File: config.mk
export PLATFORM = ihp-sg13g2
export DESIGN_NAME = tetris_piece_offsets
export DESIGN_NICKNAME = d
export VERILOG_FILES = /design/src/rtl/tetris_piece_offsets.sv
export SDC_FILE = /design/constraint.sdc
export NUM_CORES = 1
export LEC_CHECK = 0
export ABC_AREA = 1
export BUFFER_PORTS_ARGS = -buffer_cell sg13g2_buf_1
export CAP_MARGIN = 20
export CORE_AREA = 20 20 83 86
export DETAILED_ROUTE_END_ITERATION = 12
export DIE_AREA = 0 0 103 106
export GPL_TIMING_DRIVEN = 0
export PLACE_DENSITY = 0.34
export SLEW_MARGIN = 20
export SYNTH_ARGS = -nofsm -noshare
export SYNTH_HDL_FRONTEND = slang
export SYNTH_SLANG_ARGS = --single-unit
File: constraint.sdc
create_clock -name clk -period 0.8 [get_ports clk]
set_input_delay 0.12 -clock clk [delete_from_list [all_inputs] [get_ports clk]]
set_output_delay 0.12 -clock clk [all_outputs]
set_load 0.01 [all_outputs]
File: src/rtl/tetris_piece_offsets.sv
// Cell-offset lookup for the falling O/I piece: (dx,dy) of four cells in the 4x4 box.
// Latency: 1 cycle when OUT_REG=1 (registered outputs), 0 cycles when OUT_REG=0.
// Backpressure: none; a new shape/rotation is accepted every cycle, with no stall or handshake.
//
// Ports:
//   clk, resetn     clock and asynchronous active-low reset (unused when OUT_REG=0)
//   shape_id        0 = O piece, 1 = I piece
//   rot             clockwise quarter turns, 0..3
//   dx0..dx3        column offsets of cells 0..3 (row-major cell order)
//   dy0..dy3        row offsets of cells 0..3 (0 = top row)
//   bb_xmin/ymin/xmax/ymax  tight bounding box of the four cells; these ports
//                   exist only when PIECE_OFFSETS_BBOX_EN is defined
module tetris_piece_offsets #(
  parameter bit OUT_REG = 1'b1
) (
  input  logic       clk,
  input  logic       resetn,
  input  logic       shape_id,
  input  logic [1:0] rot,
  output logic [1:0] dx0,
  output logic [1:0] dx1,
  output logic [1:0] dx2,
  output logic [1:0] dx3,
  output logic [1:0] dy0,
  output logic [1:0] dy1,
  output logic [1:0] dy2,
  output logic [1:0] dy3
`ifdef PIECE_OFFSETS_BBOX_EN
  ,
  output logic [1:0] bb_xmin,
  output logic [1:0] bb_ymin,
  output logic [1:0] bb_xmax,
  output logic [1:0] bb_ymax
`endif
);

  typedef struct packed {
    logic [1:0] dx0, dx1, dx2, dx3;
    logic [1:0] dy0, dy1, dy2, dy3;
`ifdef PIECE_OFFSETS_BBOX_EN
    logic [1:0] xmin, ymin, xmax, ymax;
`endif
  } offs_t;

  offs_t lut_dat;
  offs_t out_dat;

  // Both horizontal I orientations list cells left to right along one row.
  // Both vertical orientations list them top to bottom down one column.
  always_comb begin
    lut_dat = '0;
    if (!shape_id) begin
      // O piece: the 2x2 block in the top-left corner, for every rotation.
      lut_dat.dx0 = 2'd0; lut_dat.dy0 = 2'd0;
      lut_dat.dx1 = 2'd1; lut_dat.dy1 = 2'd0;
      lut_dat.dx2 = 2'd0; lut_dat.dy2 = 2'd1;
      lut_dat.dx3 = 2'd1; lut_dat.dy3 = 2'd1;
`ifdef PIECE_OFFSETS_BBOX_EN
      lut_dat.xmin = 2'd0; lut_dat.ymin = 2'd0;
      lut_dat.xmax = 2'd1; lut_dat.ymax = 2'd1;
`endif
    end else begin
      case (rot)
        2'd0, 2'd2: begin
          // Horizontal: row 1 for rot 0, row 2 for rot 2.
          lut_dat.dx0 = 2'd0; lut_dat.dx1 = 2'd1;
          lut_dat.dx2 = 2'd2; lut_dat.dx3 = 2'd3;
          lut_dat.dy0 = rot[1] ? 2'd2 : 2'd1;
          lut_dat.dy1 = lut_dat.dy0;
          lut_dat.dy2 = lut_dat.dy0;
          lut_dat.dy3 = lut_dat.dy0;
`ifdef PIECE_OFFSETS_BBOX_EN
          lut_dat.xmin = 2'd0;        lut_dat.xmax = 2'd3;
          lut_dat.ymin = lut_dat.dy0; lut_dat.ymax = lut_dat.dy0;
`endif
        end
        default: begin
          // Vertical: column 2 for rot 1, column 1 for rot 3.
          lut_dat.dy0 = 2'd0; lut_dat.dy1 = 2'd1;
          lut_dat.dy2 = 2'd2; lut_dat.dy3 = 2'd3;
          lut_dat.dx0 = rot[1] ? 2'd1 : 2'd2;
          lut_dat.dx1 = lut_dat.dx0;
          lut_dat.dx2 = lut_dat.dx0;
          lut_dat.dx3 = lut_dat.dx0;
`ifdef PIECE_OFFSETS_BBOX_EN
          lut_dat.xmin = lut_dat.dx0; lut_dat.xmax = lut_dat.dx0;
          lut_dat.ymin = 2'd0;        lut_dat.ymax = 2'd3;
`endif
        end
      endcase
    end
  end

  generate
    if (OUT_REG) begin : g_reg
      offs_t q_dat;
      // Reset forces all offsets to zero; the first table value appears only
      // on the first rising edge after release.
      always_ff @(posedge clk or negedge resetn) begin
        if (!resetn) q_dat <= '0;
        else         q_dat <= lut_dat;
      end
      assign out_dat = q_dat;
    end else begin : g_comb
      assign out_dat = lut_dat;
    end
  endgenerate

  assign dx0 = out_dat.dx0;
  assign dx1 = out_dat.dx1;
  assign dx2 = out_dat.dx2;
  assign dx3 = out_dat.dx3;
  assign dy0 = out_dat.dy0;
  assign dy1 = out_dat.dy1;
  assign dy2 = out_dat.dy2;
  assign dy3 = out_dat.dy3;
`ifdef PIECE_OFFSETS_BBOX_EN
  assign bb_xmin = out_dat.xmin;
  assign bb_ymin = out_dat.ymin;
  assign bb_xmax = out_dat.xmax;
  assign bb_ymax = out_dat.ymax;
`endif

endmodule

==> results of run 1 <==
metrics by stage:
step / total power (uW) / utilization, %
6_report: 919 / 22.0
5_1_grt: 952 / 22.0
4_1_cts: 929 / 22.0
3_5_place_dp: 763 / 21.3
3_3_place_gp: 762 / 21.1
2_1_floorplan: 721 / -
power by group through the flow:
stage          clock, uW  combinational (uW)  sequential (uW)
5_1_grt              192                73.3              687
6_report             169                63.3              687
3_3_place_gp           0                65.4              696
4_1_cts              176                65.8              687
3_5_place_dp           0                65.7              697
2_1_floorplan          0                18.4              702
placed cells by master (no fill, tap or decap), drive strengths merged:
master / instances
nand2: 1
nor2: 1
o21ai: 1
inv: 5
nor3: 1
a21oi: 3
buf: 30
dfrbpq: 10
nand3: 2
flip-flops by register name, indices dropped and copies added, names as in the netlist:
signal / cells
dx0: 1
dx2: 2
dx3: 1
dy0: 2
dy1: 1
dy2: 2
dy3: 1
cell type report:
type                    instances  area, um^2
multi-input cells               9        78.0
flip-flops and latches         10         490
clock buffers                   3        27.2
repair buffers                 21         152
plain buffers                   6        43.5
inverters                       5        38.1
fillers                       274        2940
logic make-up (layout without fill, tap and decap cells):
family,after synthesis,after routing,synth area share (%)
buffers and inverters,11,35,12.6
DFF,10,10,75.4
and+or+nand+nor,5,5,6.42
AOI/OAI and AO/OA,4,4,5.59
final timing paths:
check | start | to | slack (ps) | cells past startpoint
setup / recovery | dx2[0] | dx2[0] | 180 | 2
hold / removal | shape_id | dy2[0] | 140 | 2
max in group asynchronous | resetn | dy0[0] | 360 | 2
min in group asynchronous | resetn | dy3[0] | 170 | 1
metal layers:
layer	vias up	part of all wire [%]	track usage [%]
Metal1	146	-	-
Metal2	97	57	4.97
Metal3	0	43	2.60
Metal4	0	0	0
Metal5	-	0	0
==> out/qor.txt, run 1 <==
CTS-repair resized insts: 0
total track usage: 1.80%
largest net degree at the start of global routing: 9
PortBufs: 20
kind of cell with the highest combined delay on the critical path: flip-flops
Via density: 4.50
top cell type's share of synthesized area: 75.4%
Clock Pin Slew Worst Setup and Hold Paths: 50 ps
unrepaired setup endpoints after global routing: no
final WL: 1260 um
vias in the first global route: 252
VDD IR max: 3110 uV
max-cap viol count: 0
WL per Instance: 23.4 um
CP required: 680 ps
#FFs+latches synth: 10
postcts setup bufs: 0
Starting Density: 17.2%
Critical Path End Type: output pin
Cells after Synth: 30
sequential power share: 74.8%
Final Cell Area: 829 um^2
core area: 3770 um^2
syn_nets: 35
pre-CTS WS: 172 ps
first-pass GRT wire length: 1890 um
final setup margin: 184 ps
I/O pin cnt: 21
Final Hold Fails: 0
Placed Area: 802 um^2
post-synthesis cell type count: 10
ratio of cells with drive above 1 in the final layout: 9.26%
nets@finish: 61
Finished Layout Cells: 54
Synth area leader: dfrbpq_1
CTS tree: done
Warnings, synthesis: 1
Longest Clk Path Bufs: 2
Metal4 WL: 0 um
crit-path max cell delay: 190 ps
critical path's most frequent cell: buf_1
critical path cell sequence: buf_1 -> buf_1
H-tree Lvls: 1
top-count cell post-synth: dfrbpq_1
power per cell area: 1110 nW/um^2
max frequency: 1.62 GHz
GPL Wtd Cong: 0.501
Hold-fix buffers, CTS: 0
switching power: 138 uW
chip width: 103 um
status: complete, no violations
Pins Over Slew Limit: 0
Setup crit start kind: flop
area delta synth->final: 27.7%
fin crit period: 616 ps
Cells after DPL: 51
Slew HR: 91.9%
post-route ant nets: 0
# Taps: 0
initial antenna violation count: 0
global route overflow: 0
Buf/Inv on CP: 2
crit path DAT: 500 ps
# diodes: 0
top cells by count, synth: 10 x dfrbpq_1, 6 x buf_1, 3 x a21oi_1, 3 x inv_1
die area: 10,900 um^2
Net Sw Frac: 15.1%
clk root buf: buf_2
TNS Setup: 0 ps
post-DP HPWL: 1110 um
cts bufs inserted: 3
Primary FF master, synth: dfrbpq_1
hold_ws: 138 ps
post-synth design cell area: 650 um^2
crit path kind: flop to output pin
Crit Path Max Fanout: 2
wl on Metal2: 715 um
Lkg Pwr: 0.186 uW
# clock sinks: 10
Avg Inst Size Synth: 21.7 um^2
Site Rows: 16
Synth area leaders: dfrbpq_1 75%, buf_1 6.7%, a21oi_1 4.2%
Clock power frac: 18.3%
Internal Power: 781 uW
max-fanout violation count: 0
Die Height: 106 um
Detailed Routing Iterations Pass 1: 2
routed via count: 243
combinational share of power: 6.9%
post-route clock period utilization: 77.0%
slowest CP cell: dfrbpq_1
Slew @ Worst Pin: 204 ps
setup violators final: 0
sequential share of the synthesized area: 75.4%
Hold Crit Class: input pin to flop
post-route DRC violation count: 0
drt first-iter violations: 23
Routed Metal3 length: 547 um
Power figures use the tool's default switching activity.
==> run 2, diff against run 1 <==
- PLACE_DENSITY: 0.34 -> 0.33
==> out/qor.txt, run 2 (same netlist as run 1, synthesis figures left out) <==
Clock Pin Slew Worst Setup and Hold Paths: 50 ps
crit path kind: flop to output pin
Critical Path End Type: output pin
Final Cell Area: 829 um^2
slowest CP cell: dfrbpq_1
drt first-iter violations: 5
crit-path max cell delay: 190 ps
hold depth: 2
area delta synth->final: 27.7%
I/O pin cnt: 21
post-DP HPWL: 1080 um
ratio of cells with drive above 1 in the final layout: 9.26%
GPL Wtd Cong: 0.491
Via density: 4.31
CP required: 680 ps
CTS tree: done
largest net degree at the start of global routing: 9
Placed Area: 802 um^2
Starting Density: 17.2%
Slew @ Worst Pin: 215 ps
Crit Path Max Fanout: 2
min-delay src: shape_id
hold_ws: 143 ps
Site Rows: 16
VDD IR max: 2530 uV
setup violators final: 0
routed via count: 233
wl on Metal2: 679 um
Internal Power: 781 uW
TNS Setup: 0 ps
total track usage: 1.73%
critical path's most frequent cell: buf_1
sequential power share: 75.0%
max frequency: 1.64 GHz
switching power: 135 uW
die area: 10,900 um^2
nets@finish: 61
post-route ant nets: 0
global route overflow: 0
Hold Crit Class: input pin to flop
combinational share of power: 6.9%
fin crit period: 609 ps
initial antenna violation count: 0
critical path cell sequence: buf_1 -> buf_1
# Taps: 0
# clock sinks: 10
max-cap viol count: 0
final setup margin: 191 ps
most frequent cells in the layout: 27 x buf_1, 10 x dfrbpq_1, 3 x inv_1, 3 x a21oi_1, 3 x buf_2
Setup crit start kind: flop
Metal4 WL: 0 um
H-tree Lvls: 1
Cells after DPL: 51
Clock power frac: 18.1%
Slew HR: 91.4%
Final Hold Fails: 0
Die Height: 106 um
Min-Delay Endpoint: dy2[0]
cts bufs inserted: 3
Longest Clk Path Bufs: 2
Hold-fix buffers, CTS: 0
Net Sw Frac: 14.8%
commonest non-fill, non-tap cell in the layout: buf_1
clk root buf: buf_2
Lkg Pwr: 0.184 uW
CTS-repair resized insts: 0
Detailed Routing Iterations Pass 1: 2
status: complete, no violations
Pins Over Slew Limit: 0
post-route DRC violation count: 0
post-route clock period utilization: 76.2%
pre-CTS WS: 173 ps
Buf/Inv on CP: 2
max-fanout violation count: 0
vias in the first global route: 263
chip width: 103 um
Finished Layout Cells: 54
core area: 3770 um^2
# diodes: 0
WL per Instance: 23.0 um
PortBufs: 20
kind of cell with the highest combined delay on the critical path: flip-flops
final WL: 1240 um
unrepaired setup endpoints after global routing: no
Routed Metal3 length: 564 um
crit path DAT: 490 ps
first-pass GRT wire length: 1760 um
power per cell area: 1110 nW/um^2
postcts setup bufs: 0
[run 2: metal layers]
layer | vias up | GRT usage [%] | part of all wire [%]
Metal2 | 89 | 4.32 | 55
Metal1 | 144 | - | -
Metal4 | 0 | 0 | 0
Metal3 | 0 | 2.83 | 45
Metal5 | - | 0 | 0
[run 2: per-stage QoR]
stage	util, %	power, uW
global route	22.0	952
global placement	21.1	762
detailed placement	21.3	763
floorplan	-	721
finish	22.0	916
CTS	22.0	927
[run 2: final cells by class]
cell class	instances	area (um^2)
Fill cell	283	2940
Sequential cell	10	490
Timing Repair Buffer	21	152
Multi-Input combinational cell	9	78.0
Buffer	6	43.5
Inverter	5	38.1
Clock buffer	3	27.2
[run 2: worst max-delay path by stage]
| stage | cells past startpoint | startpoint | to | slack [ps] |
|---|---|---|---|---|
| finish | 2 | dy2[1] | dy3[1] | 190 |
| global route | 2 | dx2[1] | dx3[1] | 130 |
| CTS | 2 | dy2[1] | dy3[1] | 180 |
| detailed placement | 2 | resetn | dx2[1] | 170 |
| global placement | 3 | rot[1] | dy0[1] | 220 |
| floorplan | 1 | dx0[1] | dx1[1] | 410 |
[run 2: power by group through the flow]
stage	clock network [uW]	registers, uW	logic [uW]
finish	166	687	63.2
CTS	174	687	66.2
global route	194	687	71.1
global placement	0	696	65.1
detailed placement	0	697	66.2
floorplan	0	702	18.4
